Note: the PDK is modified. The flow below ran on ASAP7 with modified .lib files, in which the cells' delays, pin capacitances and power were randomly rescaled. The results are therefore not those of the original ASAP7. The other PDK files (.lef, .gds, wire RC) are unchanged.

## config.mk

```make
export PLATFORM = asap7
export DESIGN_NAME = grant_mux
export DESIGN_NICKNAME = d
export VERILOG_FILES = /design/src/rtl/grant_mux_pkg.sv /design/src/rtl/grant_mux_grant_decode.sv /design/src/rtl/grant_mux.sv
export SDC_FILE = /design/constraint.sdc
export NUM_CORES = 1
export LEC_CHECK = 0
export BC_NLDM_LIB_FILES = /design/modified/asap7sc7p5t_AO_RVT_FF_nldm_211120.lib /design/modified/asap7sc7p5t_INVBUF_RVT_FF_nldm_220122.lib /design/modified/asap7sc7p5t_OA_RVT_FF_nldm_211120.lib /design/modified/asap7sc7p5t_SIMPLE_RVT_FF_nldm_211120.lib /design/modified/asap7sc7p5t_SEQ_RVT_FF_nldm_220123.lib
export BUFFER_PORTS_ARGS = -buffer_cell BUFx3_ASAP7_75t_R
export CAP_MARGIN = 20
export CORE_ASPECT_RATIO = 1.4
export CORE_UTILIZATION = 30
export CORNER = BC
export DETAILED_ROUTE_END_ITERATION = 8
export PLACE_DENSITY = 0.55
export SYNTH_ARGS = -nofsm -noshare
export SYNTH_HDL_FRONTEND = slang
export SYNTH_SLANG_ARGS = --single-unit
```

## constraint.sdc

```tcl
# times in ps, capacitances in fF
create_clock -name clk -period 450 [get_ports clk]
set_input_delay 90 -clock clk [delete_from_list [all_inputs] [get_ports clk]]
set_output_delay 90 -clock clk [all_outputs]
set_load 0.5 [all_outputs]
```

## src/rtl/grant_mux_pkg.sv

```systemverilog
// Shared types and helpers for grant_mux.
package grant_mux_pkg;

  localparam int unsigned SRC_W = 2;

  typedef logic [SRC_W-1:0] src_t;

  typedef enum logic {
    ST_EMPTY = 1'b0,
    ST_FULL  = 1'b1
  } state_t;

  localparam src_t SRC0 = SRC_W'(0);
  localparam src_t SRC1 = SRC_W'(1);
  localparam src_t SRC2 = SRC_W'(2);

  // Decoded grant: index of the granted client plus an exactly-one-hot flag.
  typedef struct packed {
    logic single;
    src_t idx;
  } grant_dec_t;

  // Encode a 3-bit grant vector; single is clear for 000 and any multi-hot value.
  function automatic grant_dec_t onehot3_to_idx(input logic [2:0] g);
    grant_dec_t r;
    r.single = 1'b0;
    r.idx    = SRC0;
    case (g)
      3'b001: begin r.single = 1'b1; r.idx = SRC0; end
      3'b010: begin r.single = 1'b1; r.idx = SRC1; end
      3'b100: begin r.single = 1'b1; r.idx = SRC2; end
      default: begin r.single = 1'b0; r.idx = SRC0; end
    endcase
    return r;
  endfunction

endpackage

```

## src/rtl/grant_mux_grant_decode.sv

```systemverilog
// Combinational one-hot check and index encode of the arbiter grant vector.
module grant_decode
  import grant_mux_pkg::*;
(
  input  logic [2:0] grant,
  output logic       single_c,
  output logic       multi_c,
  output src_t       idx_c
);

  grant_dec_t dec_c;

  // Decode grant into index and single/multi flags.
  always_comb begin
    dec_c    = onehot3_to_idx(grant);
    single_c = dec_c.single;
    idx_c    = dec_c.idx;
    multi_c  = (|grant) & ~dec_c.single;
  end

endmodule

```

## src/rtl/grant_mux.sv

```systemverilog
// Grant-driven 3:1 data mux with a one-entry valid/ready output stage.
// Optional per-client beat counters are built when GRANT_MUX_STATS_EN is defined.
module grant_mux
  import grant_mux_pkg::*;
#(
  parameter int unsigned DATA_W = 32,
  parameter int unsigned CNT_W  = 16
) (
  input  logic              clk,
  input  logic              res_n,
  input  logic              grant0,
  input  logic              grant1,
  input  logic              grant2,
  input  logic [DATA_W-1:0] data0,
  input  logic [DATA_W-1:0] data1,
  input  logic [DATA_W-1:0] data2,
  output logic              ack0,
  output logic              ack1,
  output logic              ack2,
  output logic              out_valid,
  input  logic              out_ready,
  output logic [DATA_W-1:0] out_data,
  output logic [SRC_W-1:0]  out_src,
  output logic              out_first,
  output logic              err_multi,
`ifdef GRANT_MUX_STATS_EN
  output logic [CNT_W-1:0]  beats0,
  output logic [CNT_W-1:0]  beats1,
  output logic [CNT_W-1:0]  beats2,
`endif
  input  logic              err_clr
);

  state_t            state;
  state_t            state_nxt;
  logic              dec_single_c;
  logic              dec_multi_c;
  src_t              dec_idx_c;
  logic              load_c;
  logic              accept_c;
  logic [DATA_W-1:0] data_sel_c;
  logic              prev_vld_c;
  src_t              prev_src_c;
  logic              first_c;
  logic              err_nxt_c;
  src_t              last_src;
  logic              last_src_vld;

  grant_decode u_grant_decode (
    .grant    ({grant2, grant1, grant0}),
    .single_c (dec_single_c),
    .multi_c  (dec_multi_c),
    .idx_c    (dec_idx_c)
  );

  assign out_valid = (state == ST_FULL);
  assign accept_c  = out_valid & out_ready;

  assign ack0 = grant0 & load_c;
  assign ack1 = grant1 & load_c;
  assign ack2 = grant2 & load_c;

  // State register.
  always_ff @(posedge clk or negedge res_n) begin
    if (!res_n) begin
      state <= ST_EMPTY;
    end else begin
      state <= state_nxt;
    end
  end

  // Next state and load decision; a load is possible whenever the slot is or becomes free.
  always_comb begin
    state_nxt = state;
    load_c    = 1'b0;
    case (state)
      ST_EMPTY: begin
        load_c = dec_single_c;
        if (load_c) state_nxt = ST_FULL;
      end
      ST_FULL: begin
        load_c = dec_single_c & out_ready;
        if (out_ready && !load_c) state_nxt = ST_EMPTY;
      end
      default: begin
        state_nxt = ST_EMPTY;
      end
    endcase
  end

  // Data select, first-beat detection and sticky error next value.
  always_comb begin
    data_sel_c = '0;
    case (dec_idx_c)
      SRC0:    data_sel_c = data0;
      SRC1:    data_sel_c = data1;
      SRC2:    data_sel_c = data2;
      default: data_sel_c = '0;
    endcase
    // A beat accepted this cycle is the previous beat for a same-cycle reload.
    prev_vld_c = accept_c | last_src_vld;
    prev_src_c = accept_c ? out_src : last_src;
    first_c    = ~prev_vld_c | (dec_idx_c != prev_src_c);
    err_nxt_c  = err_multi;
    if (err_clr)     err_nxt_c = 1'b0;
    if (dec_multi_c) err_nxt_c = 1'b1;
  end

  // Output stage, last-accepted-source tracking and error flag.
  always_ff @(posedge clk or negedge res_n) begin
    if (!res_n) begin
      out_data     <= '0;
      out_src      <= SRC0;
      out_first    <= 1'b0;
      last_src     <= SRC0;
      last_src_vld <= 1'b0;
      err_multi    <= 1'b0;
    end else begin
      if (load_c) begin
        out_data  <= data_sel_c;
        out_src   <= dec_idx_c;
        out_first <= first_c;
      end
      if (accept_c) begin
        last_src     <= out_src;
        last_src_vld <= 1'b1;
      end
      err_multi <= err_nxt_c;
    end
  end

`ifdef GRANT_MUX_STATS_EN
  localparam logic [CNT_W-1:0] CNT_MAX = '1;

  // Saturating per-client accepted-beat counters, cleared with the error flag.
  always_ff @(posedge clk or negedge res_n) begin
    if (!res_n) begin
      beats0 <= '0;
      beats1 <= '0;
      beats2 <= '0;
    end else if (err_clr) begin
      beats0 <= '0;
      beats1 <= '0;
      beats2 <= '0;
    end else if (accept_c) begin
      case (out_src)
        SRC0:    if (beats0 != CNT_MAX) beats0 <= beats0 + CNT_W'(1);
        SRC1:    if (beats1 != CNT_MAX) beats1 <= beats1 + CNT_W'(1);
        SRC2:    if (beats2 != CNT_MAX) beats2 <= beats2 + CNT_W'(1);
        default: ;
      endcase
    end
  end
`endif

endmodule

```

## asap7_excerpts/config.mk

```make
# Excerpt of asap7/config.mk
# The design's config.mk overrides what is set with ?=.
export DONT_USE_CELLS          = *x1p*_ASAP7* *xp*_ASAP7*
export DONT_USE_CELLS          += SDF* ICG*
export IO_PLACER_H             ?= M4
export IO_PLACER_V             ?= M5
export MIN_ROUTING_LAYER       ?= M2
export MIN_CLK_ROUTING_LAYER   ?= M4
export MAX_ROUTING_LAYER       ?= M7
```

## asap7_excerpts/tech.lef

```lef
# Excerpt of asap7/lef/asap7_tech_1x_201209.lef
LAYER M2
  TYPE ROUTING ;
  DIRECTION HORIZONTAL ;
  WIDTH 0.018 ;
  PITCH 0.045 0.036 ;
END M2
LAYER M3
  TYPE ROUTING ;
  DIRECTION VERTICAL ;
  PITCH 0.036 ;
  WIDTH 0.018 ;
END M3
LAYER M4
  TYPE ROUTING ;
  DIRECTION HORIZONTAL ;
  PITCH 0.048 ;
  WIDTH 0.024 ;
END M4
LAYER M5
  TYPE ROUTING ;
  DIRECTION VERTICAL ;
  PITCH 0.048 ;
  WIDTH 0.024 ;
END M5
LAYER M6
  TYPE ROUTING ;
  DIRECTION HORIZONTAL ;
  PITCH 0.064 ;
  WIDTH 0.032 ;
END M6
LAYER M7
  TYPE ROUTING ;
  DIRECTION VERTICAL ;
  PITCH 0.064 ;
  WIDTH 0.032 ;
  TYPE ROUTING ;
  DIRECTION VERTICAL ;
END M7
# Excerpt of asap7/lef/asap7sc7p5t_28_R_1x_220121a.lef
SITE asap7sc7p5t
  CLASS CORE ;
  SIZE 0.054 BY 0.270 ;
END asap7sc7p5t
```

## asap7_excerpts/setRC.tcl

```tcl
# Excerpt of asap7/setRC.tcl
# Resistance in kohm and capacitance in fF, per um of wire. Final timing uses extracted values instead.
set_layer_rc -layer M2 -resistance 4.62311E-02 -capacitance 1.84542E-01
set_layer_rc -layer M3 -resistance 3.63251E-02 -capacitance 1.53955E-01
set_layer_rc -layer M4 -resistance 2.03083E-02 -capacitance 1.89434E-01
set_layer_rc -layer M5 -resistance 1.93005E-02 -capacitance 1.71593E-01
set_layer_rc -layer M6 -resistance 1.18619E-02 -capacitance 1.76146E-01
set_layer_rc -layer M7 -resistance 1.25311E-02 -capacitance 1.47030E-01
set_wire_rc -signal -resistance 3.23151E-02 -capacitance 1.73323E-01
set_wire_rc -clock -resistance 5.13971E-02 -capacitance 1.44549E-01
```

## asap7_excerpts/modified/cells.lib

```liberty
/* Modified .lib (not the original ASAP7 values) */
/* Excerpt of the modified library that the flow read. Cells: for some kinds of gate, the type with
   the most total area after synthesis. Some cells of the worst setup path after synthesis are
   included. Delay tables are given for some arcs of that path, cut to the rows and columns near its
   slews and loads. The other tables are samples, cut to their first index points. Units and nominal
   conditions, the same in each file, are given once. Everything else is left out. */
/* /design/modified/asap7sc7p5t_AO_RVT_FF_nldm_211120.lib (modified) */
library (asap7sc7p5t_AO_RVT_FF_nldm_211120) {
  delay_model : table_lookup;
  capacitive_load_unit (1,ff);
  leakage_power_unit : "1pW";
  time_unit : "1ps";
  voltage_unit : "1V";
  input_threshold_pct_fall : 50;
  input_threshold_pct_rise : 50;
  nom_voltage : 0.77;
  output_threshold_pct_fall : 50;
  output_threshold_pct_rise : 50;
  slew_lower_threshold_pct_fall : 10;
  slew_lower_threshold_pct_rise : 10;
  slew_upper_threshold_pct_fall : 90;
  slew_upper_threshold_pct_rise : 90;
  lu_table_template (delay_template_7x7_x1) {
    variable_1 : input_net_transition;
    variable_2 : total_output_net_capacitance;
  }
  power_lut_template (power_template_7x7_x1) {
    variable_1 : input_transition_time;
    variable_2 : total_output_net_capacitance;
  }
  cell (AO21x1_ASAP7_75t_R) {
    area : 0.08748;
    leakage_power () {
      value : 79.5546;
    }
    pin (Y) {
      direction : output;
      function : "(A1 * A2) + (B)";
      timing () {
        related_pin : "A1";
        timing_sense : positive_unate;
        timing_type : combinational;
        cell_rise (delay_template_7x7_x1) {
          index_1 ("5, 10, 20");
          index_2 ("0.72, 1.44");
          values ( \
            "11.4441, 13.5553", \
            "12.259, 14.3736", \
            "13.6081, 15.7615" \
          );
        }
      }
      internal_power () {
        related_pin : "B";
        when : "(!A1 * !A2)";
        rise_power (power_template_7x7_x1) {
          index_1 ("5, 10, 20");
          index_2 ("0.72, 1.44, 2.88");
          values ( \
            "0.105879, 0.11086, 0.115179", \
            "0.100795, 0.104893, 0.109364", \
            "0.097818, 0.101533, 0.106255" \
          );
        }
      }
    }
    pin (A1) {
      direction : input;
      capacitance : 0.607608;
    }
    pin (A2) {
      direction : input;
      capacitance : 0.62149;
    }
    pin (B) {
      direction : input;
      capacitance : 0.621774;
    }
  }
}
/* /design/modified/asap7sc7p5t_INVBUF_RVT_FF_nldm_220122.lib (modified) */
library (asap7sc7p5t_INVBUF_RVT_FF_nldm_211120) {
  lu_table_template (delay_template_7x7_x1) {
    variable_1 : input_net_transition;
    variable_2 : total_output_net_capacitance;
  }
  cell (BUFx2_ASAP7_75t_R) {
    area : 0.0729;
    leakage_power () {
      value : 66.1037;
    }
    pin (Y) {
      direction : output;
      function : "A";
    }
    pin (A) {
      direction : input;
      capacitance : 0.536649;
    }
  }
  cell (BUFx3_ASAP7_75t_R) {
    area : 0.08748;
    pin (Y) {
      direction : output;
      function : "A";
      timing () {
        related_pin : "A";
        timing_sense : positive_unate;
        timing_type : combinational;
        cell_rise (delay_template_7x7_x1) {
          index_1 ("20, 40");
          index_2 ("1.44, 2.88, 5.76, 11.52");
          values ( \
            "14.243, 15.7455, 18.355, 23.0926", \
            "17.4573, 19.0157, 21.6545, 26.4752" \
          );
        }
      }
    }
    pin (A) {
      direction : input;
      capacitance : 0.644967;
    }
  }
  cell (INVx1_ASAP7_75t_R) {
    area : 0.04374;
    leakage_power () {
      value : 43.0534;
    }
    pin (Y) {
      direction : output;
      function : "!A";
      timing () {
        related_pin : "A";
        timing_sense : negative_unate;
        timing_type : combinational;
        cell_rise (delay_template_7x7_x1) {
          index_1 ("5, 10, 20");
          index_2 ("0.72, 1.44, 2.88, 5.76");
          values ( \
            "4.53029, 6.25288, 9.62597, 16.2789", \
            "5.8195, 7.71972, 11.0776, 17.7653", \
            "7.64398, 10.168, 14.1454, 20.8366" \
          );
        }
      }
    }
    pin (A) {
      direction : input;
      capacitance : 0.779436;
    }
  }
}
/* /design/modified/asap7sc7p5t_OA_RVT_FF_nldm_211120.lib (modified) */
library (asap7sc7p5t_OA_RVT_FF_nldm_211120) {
  lu_table_template (delay_template_7x7_x1) {
    variable_1 : input_net_transition;
    variable_2 : total_output_net_capacitance;
  }
  power_lut_template (power_template_7x7_x1) {
    variable_1 : input_transition_time;
    variable_2 : total_output_net_capacitance;
  }
  cell (OA21x2_ASAP7_75t_R) {
    area : 0.10206;
    leakage_power () {
      value : 87.6108;
    }
    pin (Y) {
      direction : output;
      function : "(A1 * B) + (A2 * B)";
      timing () {
        related_pin : "A1";
        timing_sense : positive_unate;
        timing_type : combinational;
        cell_rise (delay_template_7x7_x1) {
          index_1 ("5, 10, 20");
          index_2 ("1.44, 2.88");
          values ( \
            "17.3581, 20.1666", \
            "18.9801, 21.7892", \
            "22.0898, 24.87" \
          );
        }
      }
      internal_power () {
        related_pin : "B";
        when : "(!A1 * A2)";
        rise_power (power_template_7x7_x1) {
          index_1 ("5, 10");
          index_2 ("1.44, 2.88");
          values ( \
            "0.150348, 0.157306", \
            "0.146263, 0.152759" \
          );
        }
      }
    }
    pin (A1) {
      direction : input;
      capacitance : 0.513236;
    }
    pin (A2) {
      direction : input;
      capacitance : 0.538247;
    }
    pin (B) {
      direction : input;
      capacitance : 0.528146;
    }
  }
}
/* /design/modified/asap7sc7p5t_SIMPLE_RVT_FF_nldm_211120.lib (modified) */
library (asap7sc7p5t_SIMPLE_RVT_FF_nldm_250407) {
  lu_table_template (delay_template_7x7) {
    variable_1 : input_net_transition;
    variable_2 : total_output_net_capacitance;
  }
  cell (AND2x2_ASAP7_75t_R) {
    area : 0.08748;
    pin (Y) {
      direction : output;
      function : "(A * B)";
      timing () {
        related_pin : "B";
        timing_sense : positive_unate;
        timing_type : combinational;
        cell_rise (delay_template_7x7) {
          index_1 ("5, 10, 20, 40");
          index_2 ("1.44, 2.88");
          values ( \
            "17.4631, 20.4768", \
            "19.2089, 22.2095", \
            "22.4088, 25.4078", \
            "26.64, 29.6996" \
          );
        }
      }
    }
    pin (A) {
      direction : input;
      capacitance : 0.463732;
    }
    pin (B) {
      direction : input;
      capacitance : 0.473149;
    }
  }
  cell (AND3x1_ASAP7_75t_R) {
    area : 0.08748;
    cell_leakage_power : 86.4063;
    leakage_power () {
      value : 86.4063;
    }
    pin (Y) {
      direction : output;
      function : "(A * B * C)";
      timing () {
        related_pin : "C";
        timing_sense : positive_unate;
        timing_type : combinational;
        cell_rise (delay_template_7x7) {
          index_1 ("10, 20, 40");
          index_2 ("2.88, 5.76, 11.52");
          values ( \
            "29.8307, 39.4206, 57.7346", \
            "31.2938, 40.9015, 59.2118", \
            "33.5449, 43.301, 61.6972" \
          );
        }
      }
    }
    pin (A) {
      direction : input;
      capacitance : 0.535724;
    }
    pin (B) {
      direction : input;
      capacitance : 0.502207;
    }
    pin (C) {
      direction : input;
      capacitance : 0.529242;
    }
  }
  cell (MAJx2_ASAP7_75t_R) {
    area : 0.13122;
    cell_leakage_power : 157.536;
    leakage_power () {
      value : 157.536;
    }
    pin (Y) {
      direction : output;
      function : "(A * B) + (A * C) + (B * C)";
      timing () {
        related_pin : "A";
        timing_sense : positive_unate;
        timing_type : combinational;
        cell_rise (delay_template_7x7) {
          index_1 ("5, 10");
          index_2 ("1.44, 2.88, 5.76");
          values ( \
            "18.2529, 21.0769, 25.9079", \
            "19.8393, 22.6589, 27.4781" \
          );
        }
      }
    }
    pin (A) {
      direction : input;
      capacitance : 0.541273;
    }
    pin (B) {
      direction : input;
      capacitance : 1.02557;
    }
    pin (C) {
      direction : input;
      capacitance : 0.883189;
    }
  }
  cell (NAND2x2_ASAP7_75t_R) {
    area : 0.1458;
    cell_leakage_power : 207.387;
    leakage_power () {
      value : 207.387;
    }
    pin (Y) {
      direction : output;
      function : "(!A) + (!B)";
      timing () {
        related_pin : "A";
        timing_sense : negative_unate;
        timing_type : combinational;
        cell_rise (delay_template_7x7) {
          index_1 ("5, 10, 20");
          index_2 ("1.44, 2.88, 5.76");
          values ( \
            "9.39672, 11.8582, 16.6363", \
            "11.4053, 13.8818, 18.6903", \
            "14.9147, 17.879, 22.8956" \
          );
        }
      }
    }
    pin (A) {
      direction : input;
      capacitance : 1.67927;
    }
    pin (B) {
      direction : input;
      capacitance : 1.77741;
    }
  }
  cell (NOR2x1_ASAP7_75t_R) {
    area : 0.08748;
    cell_leakage_power : 49.084;
    leakage_power () {
      value : 49.084;
    }
    pin (Y) {
      direction : output;
      function : "(!A * !B)";
      timing () {
        related_pin : "A";
        timing_sense : negative_unate;
        timing_type : combinational;
        cell_rise (delay_template_7x7) {
          index_1 ("5, 10");
          index_2 ("0.72, 1.44, 2.88");
          values ( \
            "4.94239, 6.31843, 9.00979", \
            "5.83015, 7.25011, 9.95494" \
          );
        }
      }
    }
    pin (A) {
      direction : input;
      capacitance : 0.969602;
    }
    pin (B) {
      direction : input;
      capacitance : 0.982729;
    }
  }
  cell (OR2x2_ASAP7_75t_R) {
    area : 0.08748;
    cell_leakage_power : 95.0511;
    leakage_power () {
      value : 95.0511;
    }
    pin (Y) {
      direction : output;
      function : "(A) + (B)";
      timing () {
        related_pin : "A";
        timing_sense : positive_unate;
        timing_type : combinational;
        cell_rise (delay_template_7x7) {
          index_1 ("5, 10");
          index_2 ("1.44, 2.88");
          values ( \
            "16.8548, 19.634", \
            "18.6964, 21.4684" \
          );
        }
      }
    }
    pin (A) {
      direction : input;
      capacitance : 0.556895;
    }
    pin (B) {
      direction : input;
      capacitance : 0.554881;
    }
  }
  cell (TIEHIx1_ASAP7_75t_R) {
    area : 0.04374;
    cell_leakage_power : 0.908088;
    leakage_power () {
      value : 0.908088;
    }
    pin (H) {
      direction : output;
      function : "1";
    }
  }
  cell (XOR2x2_ASAP7_75t_R) {
    area : 0.16038;
    cell_leakage_power : 143.525;
    leakage_power () {
      value : 143.525;
    }
    pin (Y) {
      direction : output;
      function : "(A * !B) + (!A * B)";
      timing () {
        related_pin : "A";
        timing_sense : non_unate;
        timing_type : combinational;
        cell_rise (delay_template_7x7) {
          index_1 ("5, 10");
          index_2 ("1.44, 2.88");
          values ( \
            "28.3998, 31.5782", \
            "30.2038, 33.3873" \
          );
        }
      }
    }
    pin (A) {
      direction : input;
      capacitance : 0.756828;
    }
    pin (B) {
      direction : input;
      capacitance : 0.822122;
    }
  }
}
/* /design/modified/asap7sc7p5t_SEQ_RVT_FF_nldm_220123.lib (modified) */
library (asap7sc7p5t_SEQ_RVT_FF_nldm_220123) {
  lu_table_template (delay_template_7x7) {
    variable_1 : input_net_transition;
    variable_2 : total_output_net_capacitance;
  }
  power_lut_template (passive_power_template_7x1) {
    variable_1 : input_transition_time;
  }
  cell (DFFASRHQNx1_ASAP7_75t_R) {
    area : 0.37908;
    leakage_power () {
      value : 192.578;
    }
    pin (QN) {
      direction : output;
      function : "IQN";
      timing () {
        related_pin : "CLK";
        timing_sense : non_unate;
        timing_type : rising_edge;
        cell_rise (delay_template_7x7) {
          index_1 ("5, 10, 20");
          index_2 ("0.72, 1.44, 2.88");
          values ( \
            "44.3327, 48.571, 55.5665", \
            "46.1508, 50.4012, 57.4001", \
            "49.4002, 53.651, 60.6493" \
          );
        }
      }
    }
    pin (CLK) {
      direction : input;
      capacitance : 0.452837;
      internal_power () {
        when : "(!D * !RESETN * !SETN * !QN)";
        rise_power (passive_power_template_7x1) {
          index_1 ("5, 10");
          values ( \
            "0.297705, 0.293397" \
          );
        }
      }
    }
    pin (D) {
      direction : input;
      capacitance : 0.561086;
    }
    pin (RESETN) {
      direction : input;
      capacitance : 0.722618;
    }
    pin (SETN) {
      direction : input;
      capacitance : 1.04801;
    }
    ff (IQN,IQNN) {
      clear : "!SETN";
      clocked_on : "CLK";
      next_state : "!D";
      preset : "!RESETN";
    }
  }
}
```

# results with the modified .lib
== Word level (Yosys, flattened, before mapping) ==
Cells that the tools add are included.

* Register bits: 40
* Input port bits: 103
* Output and inout port bits: 40
* Logic and storage cells: 38

* Eq/ne operators: 6
* Multiplexer cells: 9
* Bitwise logic cells: 11
* Reduce and logical (&&, ||, !) cells: 5

{| class="wikitable"
|+ Operators with widths
! operator !! number
|-
| one-hot mux 32 bit (3 select lines) || 1
|-
| one-hot mux 3 bit (3 select lines) || 1
|-
| AND 1 bit || 6
|-
| two-way mux 1 bit || 4
|-
| one-hot mux 1 bit (2 select lines) || 2
|-
| == test 3 x 1 -> 1 bit, second input constant || 1
|-
| == test 3 x 2 -> 1 bit, second input constant || 1
|-
| == test 3 bit, second input constant || 1
|-
| NOT 1 bit || 3
|-
| OR reduction 3 bit || 1
|-
| == test 2 x 1 -> 1 bit, second input constant || 1
|-
| == test 2 bit, second input constant || 1
|-
| logical NOT 2 bit || 1
|-
| two-way mux 2 bit || 1
|-
| inequality test 2 bit || 1
|-
| OR 1 bit || 2
|-
| nonzero test 2 bit || 1
|-
| logical AND 1 bit || 1
|-
| logical NOT 1 bit || 1
|}

== Longest topological paths before layout ==
* Word-level depth: 7
* Gate-level depth with buffers: 8
* Gate-level depth less buffers: 5

== By module ==
From an unflattened synthesis, not the netlist that was laid out.

* Cell total of the unflattened synthesis: 262
* Area, all modules: 35.386 µm²

{| class="wikitable"
|+ Modules (own cells, without submodules)
! module !! instances !! cells each !! area each (µm²) !! sequential area each (µm²)
|-
| grant_mux || 1 || 253 || 34.569 || 15.163
|-
| grant_decode || 1 || 9 || 0.816 || 0.000
|}

== Worst setup path before layout ==
OpenSTA, ideal clock, no wires.

* Path type: input to output
* From: input port grant2
* To: output port ack1
* Arrival time: 172.2 ps
* Data required time: 360.0 ps
* Slack: 187.8 ps
* Stages on the path: 4
* Buffers on the path: 1
* Path through: INVx1 -> AND3x1 -> BUFx3 -> AND2x2

* Longest elaborated chain between the ends: 5

{| class="wikitable"
|+ Ends and longest elaborated chain
! item !! RTL line !! source
|-
| start: declaration || grant_mux.sv:13 || <nowiki>input logic grant2,</nowiki>
|-
| == test 3 bit, or another cell as far along || grant_mux_pkg.sv:28 || <nowiki>case (g)</nowiki>
|-
| one-hot mux 3 bit (3 select lines) (*) || grant_mux_pkg.sv:28 ||
|-
| AND 1 bit || grant_mux.sv:82 || <nowiki>load_c = dec_single_c & out_ready;</nowiki>
|-
| one-hot mux 1 bit (2 select lines) (*) || grant_mux.sv:76 || <nowiki>case (state)</nowiki>
|-
| AND 1 bit (*) || grant_mux.sv:60 || <nowiki>assign ack1 = grant1 & load_c;</nowiki>
|-
| end: declaration || grant_mux.sv:18 || <nowiki>output logic ack1,</nowiki>
|}

Mark *: on every way between the ends. The rest lies on a longest branch, timed or not.

== Final worst setup path ==
* From: input port out_ready
* To: output port ack2

* Longest elaborated chain between the ends: 3

{| class="wikitable"
|+ Ends and longest elaborated chain
! item !! RTL line !! source
|-
| start: declaration || grant_mux.sv:21 || <nowiki>input logic out_ready,</nowiki>
|-
| AND 1 bit || grant_mux.sv:82 ||
|-
| one-hot mux 1 bit (2 select lines) || grant_mux.sv:76 ||
|-
| AND 1 bit || grant_mux.sv:61 || <nowiki>assign ack2 = grant2 & load_c;</nowiki>
|-
| end: declaration || grant_mux.sv:19 || <nowiki>output logic ack2,</nowiki>
|}

Every way passes these cells.

== The excerpt's cells in the synthesized netlist ==
{| class="wikitable"
|+ Instances and area
! library cell !! number !! total area (µm²)
|-
| DFFASRHQNx1 || 40 || 15.163
|-
| AO21x1 || 68 || 5.949
|-
| OA21x2 || 34 || 3.470
|-
| INVx1 || 40 || 1.750
|-
| BUFx2 || 12 || 0.875
|-
| AND3x1 || 4 || 0.350
|-
| BUFx3 || 4 || 0.350
|-
| XOR2x2 || 2 || 0.321
|-
| AND2x2 || 3 || 0.262
|-
| NOR2x1 || 2 || 0.175
|-
| NAND2x2 || 1 || 0.146
|-
| MAJx2 || 1 || 0.131
|-
| OR2x2 || 1 || 0.087
|-
| TIEHIx1 || 1 || 0.044
|-
| other types (11) || 47 || 6.036
|-
| total || 260 || 35.109
|}

== Worst setup path after synthesis, arc by arc ==
OpenSTA, ideal clock, no wires.

* Path type: input to output
* Arrival at the input port: 90.0 ps

{| class="wikitable"
|+ Arcs
! library cell !! pins !! edges !! input transition (ps) !! fanout !! load (fF) !! arc delay (ps) !! output arrival (ps)
|-
| INVx1 || A -> Y || fall -> rise || 0.0 || 4 || 2.52 || 7.3 || 97.3
|-
| AND3x1 || C -> Y || rise -> rise || 14.0 || 8 || 4.40 || 35.5 || 132.8
|-
| BUFx3 || A -> Y || rise -> rise || 36.1 || 10 || 4.79 || 20.1 || 152.9
|-
| AND2x2 || B -> Y || rise -> rise || 12.2 || 2 || 1.11 || 19.2 || 172.2
|}

* Arrival time: 172.2 ps
* Data required time: 360.0 ps
* Slack: 187.8 ps

# results with the modified .lib
==> impl_metrics.ini <==
[status]
outcome = finished clean

[finish]
finalNetCount = 532
antennaDiodeCount = 0
nFillCells = 675
drive_gt1_frac = 0.459
area_delta_synth_final_pct = 45.4
multi_input_area_sq_um = 16.1
layout_commonest_cell = BUFx3
final_util = 0.444
seqCellArea_sq_um = 15.2
final_cell_mix = BUFx3 (144), AO21x1 (68), INVx1 (40), DFFASRHQNx1 (40), TIEHIx1 (40)

[power]
power_frac_comb = 0.424
p_sw_w = 0.000126
vdd_ir_drop_max_v = 0.00213
internal_power_w = 0.000288
power.density_mw_per_mm2 = 8100
p_leak_nw = 22.6
p_sw_frac = 0.305
clockPowerShare = 0.188
seq_power_share = 0.389

[synth]
ys_types = 25
yosys.area_share.simple = 0.0415
synth_compound_area_frac = 0.404
synth_comb_area_leader = compound AO/OA/AOI/OAI gates
synth_seq_cells = 40
ys_warn_count = 1
synthAdderAreaFrac = 0.00374
netlist_instances = 260
ys_seq_area_frac = 0.432
synthXorXnorAreaFrac = 0.00914
netlist_area_sq_um = 35.1
synth_area_per_cell_sq_um = 0.135

[worst_setup_path]
cp_slowest_cell = OR2x2
end_kind = output pin
setup.worst_path.class = input pin to output pin
worstSetupStartpointType = input pin
path_max_fanout = 37
crit_chain = BUFx3 -> OR2x2 -> AND2x2 -> BUFx3
critPathArrivalTime_ps = 220
cp.required_ps = 360
path_common_cell = BUFx3
cp_slowest_stage_delay_ps = 57

[die]
die_h_microns = 14.8
start_util = 0.305
pin_count = 143
row_count = 47
die_x_microns = 11.1
core_sq_um = 115
die_area_sq_um = 165

[sta]
fin_crit_sh = 0.689
timing.final.ws_setup_ps = 140
worstMarginPinSlew_ps = 118
setup_tns_ps = 0
period_needed_ps = 310
slew_headroom = 0.632
fin_skew_ps = 1.66
setup_viol = 0
drv_slew = 0
rsz0062_at_grt = no
max_freq_mhz = 3230
hold_violations = 0

[clock_tree]
clk_pin_slew_ps = 14
cts-root-buf = BUFx4
cts_tree = built
clock-sinks = 40
cts_resized = 0
htreeDepth = 2
cts_setup_buffers = 0
clk_path_buf_depth = 2
clock_latency_ps = 37
hold_buffers = 0
cts_made_buffers = 5

[drt]
vias = 3006
wl_m4_microns = 86
drt_pass1_iterations = 3
m3_length_microns = 469
vias_per_cell = 5.75
drtIter0Drc = 36
avgRoutedWirePerCell_microns = 1.83
drc = 0
routed_wl_microns = 957
wl_m2_microns = 311
ant_nets = 0

[placement]
dp_hpwl_microns = 722
place.gp.congestion = 0.535
io_buffers = 142
place_ws_ps = 101

[grt]
gr-total-overflow = 0
grt_max_degree = 41
grt_usage = 0.0717
grt_pass1_vias = 3155
grt_pass1_wl_microns = 1480

[hold_path]
hp-class = flip-flop to flip-flop

[job]
maxCapViolations = 0
==> power groups by stage <==
stage | Clock (W) | Combinational (W) | Sequential (W)
finish | 0.0000776 | 0.000175 | 0.000161
global route | 0.0000832 | 0.000187 | 0.000162
CTS | 0.0000796 | 0.000178 | 0.000161
detailed placement | 0 | 0.000178 | 0.000164
global placement | 0 | 0.000177 | 0.000164
floorplan | 0 | 0.000106 | 0.000163
==> area by class of cell <==
cell class,instances,share of cell area
multi-input combinational,156,0.315
sequential,40,0.297
timing repair buffer,144,0.247
tap,94,0.0537
inverter,42,0.0366
tie,40,0.0343
clock buffer,7,0.0168
==> sequential cells by signal (all words and copies together) (netlist names) <==
register,cells
out_data,32
err_multi,1
out_valid,1
last_src,2
out_src,2
out_first,1
last_src_vld,1
==> final timing paths <==
kind                            cells past startpoint  slack, ps            to         from
worst max-delay path                                4        140          ack2    out_ready
worst min-delay path                                1         44   last_src[0]  last_src[0]
worst max register to register                      3        182     out_first    out_valid
worst min register to register                      1         44   last_src[0]  last_src[0]
max in group asynchronous                           1        377  out_data[29]        res_n
min in group asynchronous                           1         54  out_data[12]        res_n
==> through the flow <==
| step | std cells | power, W | area [sq um] | hold WS (ps) |
|---|---|---|---|---|
| after floorplan | 299 | 0.000268 | 36.8 | 41.6 |
| after global placement | 516 | 0.000340 | 50.2 | 43.7 |
| after detailed placement | 516 | 0.000342 | 50.2 | 42.8 |
| after CTS | 523 | 0.000419 | 51.1 | 44.4 |
| after global routing | 523 | 0.000433 | 51.1 | 46.5 |
| final | 523 | 0.000414 | 51.1 | 43.7 |
==> metal layers <==
metal  part of all wire  global-route usage  vias up
M1                    -                   -     1192
M2                 0.32               0.133     1528
M7                    0                   0        -
M4                0.090              0.0278       94
M6                    0                   0        0
M5                0.094              0.0382        0
M3                 0.49               0.150      192
==> Yosys cell counts, drive strengths merged <==
master,n,area share
DFFASRHQN,40,0.43
OA21,34,0.099
OAI21,1,0.0033
AND3,4,0.010
TIEHI,1,0.0012
MAJ,1,0.0037
OR2,1,0.0025
BUF,21,0.056
NOR2,2,0.0050
INV,42,0.053
XOR2,2,0.0091
OR3,1,0.0025
AO21,69,0.17
AND4,1,0.0029
AND2,3,0.0075
AOI21,1,0.0033
AO22,32,0.12
OA31,1,0.0062
NAND2,2,0.0066
NOR3,1,0.0046
==> logic make-up after synthesis <==
logic type                 count (synthesis)
AOI/OAI and AO/OA                        138
DFF                                       40
other                                      1
and+or+nand+nor                           15
adders and majority gates                  1
buffers and inverters                     63
xor gates and xnor gates                   2
==> worst max-delay path, delay by kind of cell <==
family	cells	cell delay, ps
buffers and inverters	2	24
and+or+nand+nor	2	99
Note: power is estimated with default switching activity, not from simulation.
